<file path="config.mk">
export PLATFORM = asap7
export DESIGN_NAME = ps2_keyboard
export DESIGN_NICKNAME = d
export VERILOG_FILES = /design/src/rtl/ps2_keyboard.sv
export SDC_FILE = /design/constraint.sdc
export NUM_CORES = 1
export LEC_CHECK = 0
export ABC_AREA = 1
export BUFFER_PORTS_ARGS = -buffer_cell BUFx2_ASAP7_75t_R
export CELL_PAD_IN_SITES_DETAIL_PLACEMENT = 0
export CELL_PAD_IN_SITES_GLOBAL_PLACEMENT = 1
export CORE_ASPECT_RATIO = 1.1
export CORE_MARGIN = 1
export CORE_UTILIZATION = 30
export CORNER = WC
export DETAILED_ROUTE_END_ITERATION = 8
export GPL_TIMING_DRIVEN = 0
export HOLD_SLACK_MARGIN = 2.0
export PLACE_DENSITY_LB_ADDON = 0.15
export REMOVE_ABC_BUFFERS = 1
export SLEW_MARGIN = 20
export SYNTH_ARGS = -nofsm -noshare
export SYNTH_HDL_FRONTEND = slang
export SYNTH_SLANG_ARGS = --single-unit
</file>
<file path="constraint.sdc">
# times in ps, capacitances in fF
create_clock -name clk -period 600 [get_ports clk]
set_input_delay 120 -clock clk [delete_from_list [all_inputs] [get_ports clk]]
set_output_delay 120 -clock clk [all_outputs]
set_load 3 [all_outputs]
</file>
<file path="src/rtl/ps2_keyboard.sv">
`timescale 1ns/1ps
// ps2_keyboard
// PS/2 keyboard front end. Synchronises the raw PS/2 clock and data lines,
// deserialises 11-bit device-to-host frames (start, 8 data LSB first, odd
// parity, stop) and folds the E0 (extended) and F0 (break) prefixes into
// single 16-bit key events {brk, 6'b0, ext, scancode}. The events are queued
// in a first-word-fall-through FIFO that the CPU pops.
//
// Ports:
//   clk        system clock
//   reset      asynchronous active-low reset
//   ps2_clk    raw PS/2 clock (asynchronous)
//   ps2_data   raw PS/2 data (asynchronous)
//   ren        pop request; pops the head event when valid is high
//   data       head-of-FIFO event, 16'h0000 when empty
//   valid      FIFO non-empty
//   overflow   sticky: an event was dropped because the FIFO was full
//   frame_err  one-cycle pulse on start, parity, stop or timeout error
module ps2_keyboard #(
    parameter int DEPTH   = 8,
    parameter int TIMEOUT = 50000
) (
    input  logic        clk,
    input  logic        reset,
    input  logic        ps2_clk,
    input  logic        ps2_data,
    input  logic        ren,
    output logic [15:0] data,
    output logic        valid,
    output logic        overflow,
    output logic        frame_err
);

    localparam int AW = $clog2(DEPTH);
    localparam int TW = $clog2(TIMEOUT + 1);

    typedef enum logic [1:0] {
        IDLE   = 2'd0,
        SHIFT  = 2'd1,
        PARITY = 2'd2,
        STOP   = 2'd3
    } state_t;

    // ------------------------------------------------------------------
    // Synchronisers. Reset to 1 so that release does not look like a fall.
    // ------------------------------------------------------------------
    logic clk_meta, clk_s, clk_prev;
    logic data_meta, data_s;
    logic fall;

    // NOTE: every clocked register uses non-blocking assignments so all flops
    // sample their inputs from the same edge, whatever the statement order.
    always_ff @(posedge clk or negedge reset) begin
        if (!reset) begin
            clk_meta  <= 1'b1;
            clk_s     <= 1'b1;
            clk_prev  <= 1'b1;
            data_meta <= 1'b1;
            data_s    <= 1'b1;
        end else begin
            clk_meta  <= ps2_clk;
            clk_s     <= clk_meta;
            clk_prev  <= clk_s;
            data_meta <= ps2_data;
            data_s    <= data_meta;
        end
    end

    assign fall = clk_prev & ~clk_s;

    // ------------------------------------------------------------------
    // Frame receiver FSM
    // ------------------------------------------------------------------
    state_t        state, state_next;
    logic [7:0]    shreg;
    logic [2:0]    bitcnt;
    logic          par_bit;
    logic [TW-1:0] timer;
    logic          timeout_hit;
    logic          start_err, stop_good, stop_bad;

    assign timeout_hit = (state != IDLE) && !fall && (timer == TW'(TIMEOUT));

    always_ff @(posedge clk or negedge reset) begin
        if (!reset) state <= IDLE;
        else        state <= state_next;
    end

    // NOTE: every output of this block is given a default first, so no path
    // leaves a value unassigned and no latch is inferred.
    always_comb begin
        state_next = state;
        start_err  = 1'b0;
        stop_good  = 1'b0;
        stop_bad   = 1'b0;
        if (timeout_hit) begin
            state_next = IDLE;
        end else if (fall) begin
            unique case (state)
                IDLE: begin
                    if (!data_s) state_next = SHIFT;
                    else         start_err  = 1'b1;
                end
                SHIFT: begin
                    if (bitcnt == 3'd7) state_next = PARITY;
                end
                PARITY: state_next = STOP;
                STOP: begin
                    state_next = IDLE;
                    // Odd parity: data bits plus parity bit hold an odd number of ones.
                    if (data_s && (^{shreg, par_bit})) stop_good = 1'b1;
                    else                               stop_bad  = 1'b1;
                end
                default: state_next = IDLE;
            endcase
        end
    end

    // ------------------------------------------------------------------
    // Receiver datapath and prefix decode
    // ------------------------------------------------------------------
    logic        ext, brk;
    logic        push_valid;
    logic [15:0] push_data;

    always_ff @(posedge clk or negedge reset) begin
        if (!reset) begin
            shreg      <= '0;
            bitcnt     <= '0;
            par_bit    <= 1'b0;
            timer      <= '0;
            ext        <= 1'b0;
            brk        <= 1'b0;
            frame_err  <= 1'b0;
            push_valid <= 1'b0;
            push_data  <= '0;
        end else begin
            push_valid <= 1'b0;
            frame_err  <= start_err | stop_bad | timeout_hit;

            if (state == IDLE || fall) timer <= '0;
            else                       timer <= timer + TW'(1);

            if (fall && state == IDLE)  bitcnt <= '0;
            if (fall && state == SHIFT) begin
                shreg  <= {data_s, shreg[7:1]};
                bitcnt <= bitcnt + 3'd1;
            end
            if (fall && state == PARITY) par_bit <= data_s;

            if (stop_good) begin
                if (shreg == 8'hE0) begin
                    ext <= 1'b1;
                end else if (shreg == 8'hF0) begin
                    brk <= 1'b1;
                end else begin
                    // The event is staged here and written into the FIFO one
                    // edge later.
                    push_valid <= 1'b1;
                    push_data  <= {brk, 6'b0, ext, shreg};
                    ext        <= 1'b0;
                    brk        <= 1'b0;
                end
            end
            if (stop_bad || timeout_hit) begin
                ext <= 1'b0;
                brk <= 1'b0;
            end
        end
    end

    // ------------------------------------------------------------------
    // Event FIFO (first-word-fall-through)
    // ------------------------------------------------------------------
    logic [15:0]   mem [DEPTH];
    logic [AW-1:0] wptr, rptr;
    logic [AW:0]   count;
    logic          full, pop, wr_en;

    assign valid = (count != '0);
    assign full  = (count == (AW+1)'(DEPTH));
    assign pop   = ren && valid;
    // When full, a simultaneous pop frees the slot being written.
    assign wr_en = push_valid && (!full || pop);
    assign data  = valid ? mem[rptr] : 16'h0000;

    // NOTE: storage is deliberately left without reset; count and pointers
    // define which entries are meaningful, and data is gated by valid.
    always_ff @(posedge clk) begin
        if (wr_en) mem[wptr] <= push_data;
    end

    always_ff @(posedge clk or negedge reset) begin
        if (!reset) begin
            wptr     <= '0;
            rptr     <= '0;
            count    <= '0;
            overflow <= 1'b0;
        end else begin
            if (wr_en) wptr <= wptr + AW'(1);
            if (pop)   rptr <= rptr + AW'(1);
            unique case ({wr_en, pop})
                2'b10:   count <= count + (AW+1)'(1);
                2'b01:   count <= count - (AW+1)'(1);
                default: count <= count;
            endcase
            if (push_valid && full && !pop) overflow <= 1'b1;
        end
    end

endmodule

</file>
==> key figures, run 1 <==
Setup path
  – Startpoint types: register
  – Setup Crit Path Kind: reg -> out
  – Flop2flop setup slack: 52 ps
  – CP Max Fanout: 8
  – Crit path DAT: 523 ps
  – WP data required: 480 ps
  – CP Capture Type: primary output

GRT
  – Tot GR Track Use: 6.20%
  – Grt ovf: 0
  – Global-route wire length before repair: 3100 µm
  – Largest net degree at the start of global routing: 24
  – Vias in the first global route: 5,956

Yosys
  – Ys async rst share: 42.9%
  – Register area share after synthesis: between 40% and 50%
  – Syn avg cell area: 0.138 µm²
  – Netlist Area Pre-Place: 98.8 µm²
  – Distinct cells, synth: 37
  – Main synth FF type: DFFHQNx1
  – Synth Warn #: 1
  – Post-Synthesis Cells: 715
  – Synthesized flop and latch total: 140

Clocking
  – H-tree lvl count: 4
  – Clock slew seen by the registers of the worst setup and hold paths: 24 ps
  – CTS buffer count: 17
  – CTS tree: built
  – CTS Root Cell: BUFx4
  – CTS Sinks: 140
  – Clock Tree Buf Depth: 2
  – Clock latency on the worst-skew pair: approximately 130 ps

Timing
  – Fmax: approximately 1600 MHz
  – TNS Setup: -383 ps
  – Hold Vio Cnt, Final: 0
  – Setup violators final: 10
  – Final Slew Violations: 0
  – Fin crit period: 643 ps
  – Period utilization: 107%
  – Worst-margin pin slew: between 150 and 200 ps
  – Unrepaired setup endpoints after global routing: true
  – Clock Skews: 11.7 ps
  – Max-slew headroom: 42.2%
  – Setup slack after layout: -42.8 ps

Run status
  – Status: finished, violations left
  – Failing checks: setup timing

Placed design
  – Post-place setup slack: -68.6 ps
  – Placed cell areas: 104 µm²
  – GPL Wtd Cong: ~0.53
  – Hpwl dp: 1290 µm
  – Port Buffers: 17

Power and ir drop
  – Int Power: between 0.0006 and 0.0007 W
  – PwrDens: around 8600 nW/µm²
  – Maximum VDD drop: 2.13 mV
  – Leakage dissipation: approximately 1300 nW
  – Pwr Total: 0.000982 W
  – Logic pwr share: 45.6%
  – P_sw: 0.000353 W
  – Clk network pwr share: 23.2%
  – Share of power burned in registers: 31.1%
  – Sw frac: 36.0%

Drt
  – Vias: around 6,300
  – Final wirelength: 1970 µm
  – Remaining DRCs: 0
  – Drt wl/cell: 2.05 µm
  – Vias per cell: 6.54
  – TritonRoute pass-1 iters: 3
  – Final ANT Viol Nets: 0
  – Iter 0 DRT Violations: 79

Cells and area
  – Multi-input logic area: ~46 µm²
  – Layout Nets: 811
  – Share of layout cells above drive strength 1: 30.2%
  – Antenna diodes: 0
  – FF+latch area: 46.1 µm²
  – Fill cells: 1,567
  – Area Overhead vs Synth: 15.5%
  – Design area: between 100 and 150 µm²

Floorplan
  – Die area: 406 µm²
  – Die H: 21.0 µm
  – Core region area: between 300 and 400 µm²
  – Starting density of the core: 30.3%
  – Placement Rows: 70
  – Die W: 19.3 µm
  – Num ports: 24

Worst hold path
  – Hold Crit Class: in -> reg

Job
  – Max Cap Viol: 0
cells by family (layout without fill, tap and decap cells):
group | after synthesis | count (layout) | synth area share (%)
compound gates | 216 | 216 | 22.1
buf+inv | 114 | 153 | 7.32
xor+xnor | 16 | 16 | 2.63
fa+ha+maj | 1 | 1 | 0.207
other cells | 2 | 66 | 0.0886
flops | 140 | 140 | 46.7
simple gates | 226 | 226 | 21.0
worst paths after layout:
path / cells after the start / start / endpoint
setup / recovery: 9 / rptr[0] / data[0]
hold / removal: 2 / ps2_clk / clk_meta
setup reg to reg: 7 / count[0] / mem[5][1]
hold reg to reg: 1 / data_meta / data_s
max in group asynchronous: 3 / reset / push_data[5]
min in group asynchronous: 2 / reset / timer[7]
power by group through the flow:
stage          clock network (W)  registers (W)  logic [W]
2_1_floorplan                  0       0.000311   0.000301
3_3_place_gp                   0       0.000321   0.000362
3_5_place_dp                   0       0.000317   0.000382
4_1_cts                 0.000233       0.000306   0.000451
5_1_grt                 0.000240       0.000309   0.000472
6_report                0.000228       0.000306   0.000448
critical path, cell delays in order, from the launching register on:
cell and delay, ps:
DFFASRHQNx1 112, BUFx6f 44, BUFx12f 30, INVx11 16, BUFx12f 27, AO21x1 29
OA21x2 34, OAI21x1 16, OA211x2 52, BUFx6f 30
per-layer routing:
layer / global-route usage (%) / wire length (µm) / vias to the layer above
M6: 0 / 0 / 0
M7: 0 / 0 / -
M4: 1.54 / 74 / 24
M1: - / - / 2447
M3: 13.6 / 1050 / 192
M2: 13.6 / 819 / 3599
M5: 1.15 / 24 / 0
cell usage in the layout, fill, tap and decap left out, types with 5 or more instances in the layout:
master       Yosys  routed
NAND2x1        100      98
OA21x2          97      97
DFFHQNx1        80      80
AO21x1          69      69
INVx1           64      60
DFFASRHQNx1     60      60
TIEHIx1          1      60
NOR2x1          40      39
AND3x1          30      30
BUFx2           33      26
OAI21x1         24      24
OR3x1           17      17
BUFx10           0      16
BUFx6f          10      15
AND2x2          14      14
AOI21x1         12      12
OA211x2         12      12
XOR2x2          11      11
NAND2x2          7       9
TIELOx1          1       6
BUFx4f           1       5
final cells by class:
type,count,share of cell area [%]
Clock buffer,20,3.82
Clock inverter,12,1.43
Inverter,67,2.91
Multi-Input combinational cell,459,39.9
Sequential cell,140,40.4
Tap cell,140,3.58
Tie cell,66,2.53
Timing Repair Buffer,53,5.35
Timing Repair inverter,1,0.0767
state kept, by name, indices dropped and copies added, names as in the netlist, 2 cells and up:
register and cells:
count 4, push_data 10, mem 80, timer 16
shreg 8, rptr 3, bitcnt 3, state 2
wptr 3
per-stage QoR:
step	utilization [%]	hold WS, ps	std cells
floorplan	-	67.2	732
global placement	31.5	68.1	889
detailed placement	32.0	68.3	898
CTS	35.0	17.4	958
global route	35.0	10.5	958
finish	35.0	20.1	958
Yosys cell counts, types with 3 or more instances:
cell type	n	share of area, %
NAND2x1	100	8.9
OA21x2	97	10
DFFHQNx1	80	24
AO21x1	69	6.1
INVx1	64	2.8
DFFASRHQNx1	60	23
NOR2x1	40	3.5
BUFx2	33	2.4
AND3x1	30	2.7
OAI21x1	24	2.8
OR3x1	17	1.5
AND2x2	14	1.2
AOI21x1	12	1.4
OA211x2	12	1.4
XOR2x2	11	1.8
BUFx6f	10	1.5
NAND2x2	7	1.0
OR2x2	4	0.35
OR4x1	4	0.41
BUFx3	3	0.27
XNOR2x2	3	0.49
timing repair:
item	in CTS	in global routing
pin swaps	2	0
gates resized for setup	46	2
endpoints found under the setup margin	10	11
cloned	2	0
hold endpoints to repair	3	0
hold buffers	3	0
setup buffers	23	0
No activity file was read; power rests on OpenSTA's default activity.
==> run 2, diff against run 1 <==
--- a/config.mk
+++ b/config.mk
@@ -11,7 +11,7 @@
 export CELL_PAD_IN_SITES_GLOBAL_PLACEMENT = 1
 export CORE_ASPECT_RATIO = 1.1
 export CORE_MARGIN = 1
-export CORE_UTILIZATION = 30
+export CORE_UTILIZATION = 50
 export CORNER = WC
 export DETAILED_ROUTE_END_ITERATION = 8
 export GPL_TIMING_DRIVEN = 0
==> constraint.sdc (replaced) <==
# times in ps, capacitances in fF
create_clock -name clk -period 600 [get_ports clk]
set_input_delay 60 -clock clk [delete_from_list [all_inputs] [get_ports clk]]
set_output_delay 60 -clock clk [all_outputs]
set_load 3 [all_outputs]
==> run 2 against run 1 <==
The run now ends clean. Final cell count shrank 3.5%. Critical path type unchanged. Routed wire length shrank 9.4%. Largest cell class unchanged. Clock skew grew 2.0 ps. Register-to-register slack is essentially flat. Fmax grew 11%. Critical path depth shrank 2. Via count shrank 0.30%.
==> key figures, run 2 (same netlist as run 1, synthesis figures left out) <==
Run status
  – Status: finished clean

Timing
  – Worst-margin pin slew: 194 ps
  – Fin crit period: 579 ps
  – Max-slew headroom: 39.5%
  – Clock Skews: 13.7 ps
  – Unrepaired setup endpoints after global routing: false
  – Fmax: about 1700 MHz
  – Hold Vio Cnt, Final: 0
  – Period utilization: 96.5%
  – Final Slew Violations: 0
  – Setup violators final: 0
  – Hold Slack: 8.67 ps

Drt
  – TritonRoute pass-1 iters: 3
  – Drt wl/cell: 1.93 µm
  – Final ANT Viol Nets: 0
  – Iter 0 DRT Violations: 92
  – Vias: 6,243
  – Wl on M2: 671 µm
  – M4 WL: 103 µm
  – Remaining DRCs: 0
  – Vias per cell: approximately 6.8
  – Final wirelength: about 1800 µm
  – DR WL M3: 973 µm
  – Top layer in use: M5

Cells and area
  – Area Overhead vs Synth: 12.7%
  – FF+latch area: 46.1 µm²
  – Max reg flops: 80
  – Most frequent cells in the layout: NAND2x1, OA21x2, DFFHQNx1, AO21x1
  – Largest regs: mem x80, timer x16, push_data x10
  – Largest Register: mem
  – Share of layout cells above drive strength 1: ~30%
  – Fill cells: 1,036
  – Most common cell after layout, fill and taps aside: NAND2x1
  – Layout Nets: approximately 810
  – Design area: 111 µm²
  – Final std cells w/o fill: 924
  – Antenna diodes: 0
  – Multi-input logic area: 45.5 µm²

Clocking
  – CTS Root Cell: BUFx4
  – Clock latency on the worst-skew pair: 129 ps
  – H-tree lvl count: 4
  – CTS tree: built
  – CTS buffer count: 17
  – CTS Sinks: 140
  – Clock Tree Buf Depth: 2
  – Clock slew seen by the registers of the worst setup and hold paths: approximately 24 ps

Setup path
  – CP Capture Type: primary output
  – Setup Crit Path Kind: reg -> out
  – Crit path DAT: 519 ps
  – CP Max Fanout: 10
  – Startpoint types: register
  – WP data required: 540 ps

GRT
  – Grt ovf: 0
  – Tot GR Track Use: 8.71%
  – Global-route wire length before repair: about 2900 µm
  – Vias in the first global route: 5,923
  – Largest net degree at the start of global routing: 33

Floorplan
  – Die W: 15.4 µm
  – Num ports: 24
  – Starting density of the core: 50.8%
  – Die H: 16.7 µm
  – Die area: 258 µm²
  – Placement Rows: 54
  – Core region area: 194 µm²

Placed design
  – Port Buffers: 17
  – Inst Count DP: 865
  – Hpwl dp: about 1200 µm
  – GPL Wtd Cong: 0.519
  – Placed cell areas: 103 µm²

Power and ir drop
  – Pwr Total: 0.000936 W
  – Leakage dissipation: 1250 nW
  – Maximum VDD drop: 2.42 mV
  – PwrDens: between 8000 and 9000 nW/µm²

Worst hold path
  – Hold Crit Class: in -> reg

Job
  – Max Cap Viol: 0
-- run 2: changes by cell type in the layout (fill, tap and decap cells not counted), moves of 2 or more --
cell / before / now
BUFx2: 26 / 29
INVx3: 3 / 8
BUFx6f: 15 / 5
INVx6: 4 / 2
BUFx4f: 5 / 2
BUFx3: 2 / 12
BUFx12f: 4 / 0
BUFx16f: 0 / 2
BUFx10: 16 / 18
-- run 2: final timing paths --
kind / from / depth (start not counted) / slack [ps] / to
setup reg to reg: count[0] / 7 / 51 / count[2]
setup / recovery: rptr[1] / 7 / 21 / data[5]
hold reg to reg: data_meta / 1 / 68 / data_s
min in group asynchronous: reset / 5 / 26 / wptr[2]
max in group asynchronous: reset / 7 / 455 / timer[4]
hold / removal: ps2_data / 4 / 9 / data_meta
-- run 2: final cells by class --
class	instances	share of cell area [%]
inverter	67	2.84
multi-input combinational	459	40.9
timing repair inverter	1	0.0655
tap	108	2.83
clock buffer	21	4.06
sequential	140	41.4
tie	66	2.59
clock inverter	11	0.865
timing repair buffer	51	4.49
-- run 2: what timing repair did --
| action | 4_1_cts | 5_1_grt |
|---|---|---|
| pin swaps | 1 | 1 |
| cloned | 1 | 0 |
| setup buffers | 15 | 2 |
| resized for setup | 16 | 13 |
| setup endpoints to repair | 10 | 10 |
| hold buffers | 11 | 1 |
| hold endpoints to repair | 31 | 1 |
-- run 2: critical path, cell delays in order (launching register included) --
cell and delay [ps]:
DFFASRHQNx1 121, BUFx3 54, INVx3 31, AO21x1 36, AOI21x1 16, OR3x1 44
OA211x2 56, BUFx3 35
-- run 2: where the power goes --
part           switching [W]  internal [W]
Clock              0.0000906      0.000132
Sequential         0.0000424      0.000263
Combinational       0.000200      0.000206
Total               0.000333      0.000602
-- run 2: metrics by stage --
| step | utilization (%) | worst slack [ps] | setup TNS [ps] |
|---|---|---|---|
| global placement | 52.3 | -141 | -1250 |
| finish | 57.2 | 20.9 | 0 |
| global route | 57.2 | 1.02 | 0 |
| detailed placement | 53.1 | -0.663 | -0.663 |
| floorplan | - | 21.9 | 0 |
| CTS | 57.1 | 1.05 | 0 |
-- run 2: metal layers --
metal | global-route usage [%] | vias to the layer above
M7 | 0 | -
M6 | 0 | 0
M5 | 2.12 | 0
M4 | 1.95 | 32
M3 | 19.4 | 242
M2 | 18.7 | 3524
M1 | - | 2445
==> run 3, diff against run 2 <==
--- a/config.mk
+++ b/config.mk
@@ -11,7 +11,7 @@
 export CELL_PAD_IN_SITES_GLOBAL_PLACEMENT = 1
 export CORE_ASPECT_RATIO = 1.1
 export CORE_MARGIN = 1
-export CORE_UTILIZATION = 50
+export CORE_UTILIZATION = 45
 export CORNER = WC
 export DETAILED_ROUTE_END_ITERATION = 8
 export GPL_TIMING_DRIVEN = 0
==> constraint.sdc (replaced) <==
# times in ps, capacitances in fF
create_clock -name clk -period 576 [get_ports clk]
set_input_delay 57.6 -clock clk [delete_from_list [all_inputs] [get_ports clk]]
set_output_delay 57.6 -clock clk [all_outputs]
set_load 3 [all_outputs]
==> run 3 against run 2 <==
Global-route usage shrank 0.54 points. Critical endpoint is now data[1]. Clock power increased by 15%. Routed wire length increased by 1.6%.
==> key figures, run 3 (same netlist as run 1, synthesis figures left out) <==
Worst hold path
  – Hold Crit Class: in -> reg
  – Hold Path Sink: clk_meta
  – Hold path depth: 4
  – Hold_sp: ps2_clk

Setup path
  – Reg-to-Reg End: count[2]
  – CP Capture Type: primary output
  – Crit path DAT: ~510 ps
  – Startpoint types: register
  – WP data required: 518 ps
  – R2R cell count: 7
  – FF-to-FF Start: count[0]
  – CP Max Fanout: 6
  – Flop2flop setup slack: 32 ps
  – Setup Crit Path Kind: reg -> out

Timing
  – Period utilization: 98.7%
  – Fmax: 1760 MHz
  – Fin crit period: 569 ps
  – Setup violators final: 0
  – Clock Skews: roughly 8 ps
  – Max-slew headroom: 45.0%
  – Final Slew Violations: 0
  – Worst-margin pin slew: 176 ps
  – Unrepaired setup endpoints after global routing: true
  – Setup slack after layout: 7.27 ps
  – Hold Vio Cnt, Final: 0

Floorplan
  – Placement Rows: 57
  – Die H: 17.5 µm
  – Num ports: 24
  – Die area: 283 µm²
  – Starting density of the core: 45.5%
  – Core region area: between 200 and 250 µm²
  – Die W: 16.1 µm

Drt
  – Final wirelength: 1810 µm
  – Vias: 6,251
  – Remaining DRCs: 0
  – Vias per cell: 6.67
  – Iter 0 DRT Violations: ~120
  – TritonRoute pass-1 iters: 3
  – Final ANT Viol Nets: 0
  – Drt wl/cell: 1.93 µm

Run status
  – Status: finished clean

GRT
  – Tot GR Track Use: 8.17%
  – Largest net degree at the start of global routing: 27
  – Grt ovf: 0
  – Vias in the first global route: 5,995
  – Global-route wire length before repair: a little under 3000 µm

Clocking
  – CTS tree: built
  – CTS buffer count: 17
  – Clock slew seen by the registers of the worst setup and hold paths: approximately 23 ps
  – H-tree lvl count: 4
  – Clock latency on the worst-skew pair: between 100 and 150 ps
  – CTS Sinks: 140
  – Clock Tree Buf Depth: 2
  – CTS Root Cell: BUFx4

Placed design
  – GPL Wtd Cong: 0.530
  – Hpwl dp: 1190 µm
  – Port Buffers: 17
  – Post-place setup slack: -40.4 ps
  – Placed cell areas: approximately 100 µm²

Cells and area
  – Share of layout cells above drive strength 1: 30.6%
  – Most frequent cells in the layout: NAND2x1, OA21x2, DFFHQNx1, AO21x1
  – Largest Register: mem
  – Largest regs: mem x80, timer x16, push_data x10
  – Antenna diodes: 0
  – Area Overhead vs Synth: 14.8%
  – Design area: between 100 and 150 µm²
  – Max reg flops: 80
  – Layout Nets: 816
  – Most common cell after layout, fill and taps aside: NAND2x1

Power and ir drop
  – Leakage dissipation: 1290 nW
  – PwrDens: between 9000 and 10,000 nW/µm²
  – Maximum VDD drop: about 3.1 mV

Job
  – Max Cap Viol: 0
run 3: cell types whose count changed in the layout (fill, tap and decap cells not counted):
| cell | delta |
|---|---|
| NOR2x1 | -1 |
| NOR2x2 | +1 |
| BUFx24 | +2 |
| BUFx6f | +5 |
| INVx3 | -1 |
| BUFx3 | -3 |
| INVx6 | +2 |
| BUFx4f | -1 |
| BUFx2 | +5 |
| BUFx10 | -2 |
| BUFx12f | +3 |
| INVx5 | -3 |
run 3: stage by stage:
step / utilization, % / total power [W] / TNS [ps] / hold slack (ps) / std cells
6_report: 52.3 / 0.00102 / 0 / 12.5 / 937
5_1_grt: 52.3 / 0.00106 / -108 / 3.36 / 937
4_1_cts: 52.2 / 0.00102 / -8.54 / 2.01 / 935
3_5_place_dp: 47.7 / 0.000719 / -251 / 64.5 / 872
3_3_place_gp: 47.0 / 0.000704 / -1680 / 64.6 / 863
2_1_floorplan: - / 0.000638 / 0 / 14.8 / 732
run 3: what timing repair did:
action	CTS	global route
gates cloned	1	0
gates resized for setup	43	4
hold buffers	10	1
setup buffers	22	2
endpoints found under the setup margin	10	10
hold endpoints to repair	38	5
pin swaps	6	6
run 3: per-layer routing:
layer | share of wire (%) | wire [µm] | GRT usage, % | vias up
M1 | - | - | - | 2458
M2 | 39 | 713 | 17.1 | 3578
M3 | 55 | 996 | 18.6 | 185
M4 | 4.2 | 76 | 2.06 | 30
M5 | 1.3 | 24 | 1.68 | 0
M6 | 0 | 0 | 0 | 0
M7 | 0 | 0 | 0 | -
run 3: worst max-delay path: stages, from the launching register on:
cell and delay, ps:
DFFASRHQNx1 113, INVx4 29, NAND2x2 36, BUFx12f 33
BUFx12f 25, NOR2x1 13, OR3x1 46, OA211x2 58
BUFx6f 30
run 3: final cells by class:
| class | count | area (µm²) |
|---|---|---|
| Timing Repair inverter | 1 | 0.0875 |
| Tap cell | 114 | 3.32 |
| Clock buffer | 23 | 5.32 |
| Fill cell | 1120 | 104 |
| Clock inverter | 9 | 0.787 |
| Tie cell | 66 | 2.89 |
| Multi-Input combinational cell | 459 | 45.5 |
| Inverter | 67 | 3.18 |
| Sequential cell | 140 | 46.1 |
| Timing Repair Buffer | 58 | 6.17 |
run 3: worst max path at each step:
stage | startpoint | endpoint | slack (ps) | cells after the start
floorplan | rptr[0] | data[8] | 0.3 | 5
global route | rptr[1] | data[6] | -14 | 9
finish | rptr[1] | data[1] | 7 | 8
global placement | rptr[0] | data[6] | -191 | 6
detailed placement | rptr[0] | data[6] | -40 | 7
CTS | rptr[1] | data[1] | -3 | 9
run 3: report_power, final:
part	internal [W]	total, W	switching [W]	leakage (nW)
Clock	0.000161	0.000256	0.0000947	125
Combinational	0.000233	0.000447	0.000213	772
Sequential	0.000274	0.000319	0.0000441	389
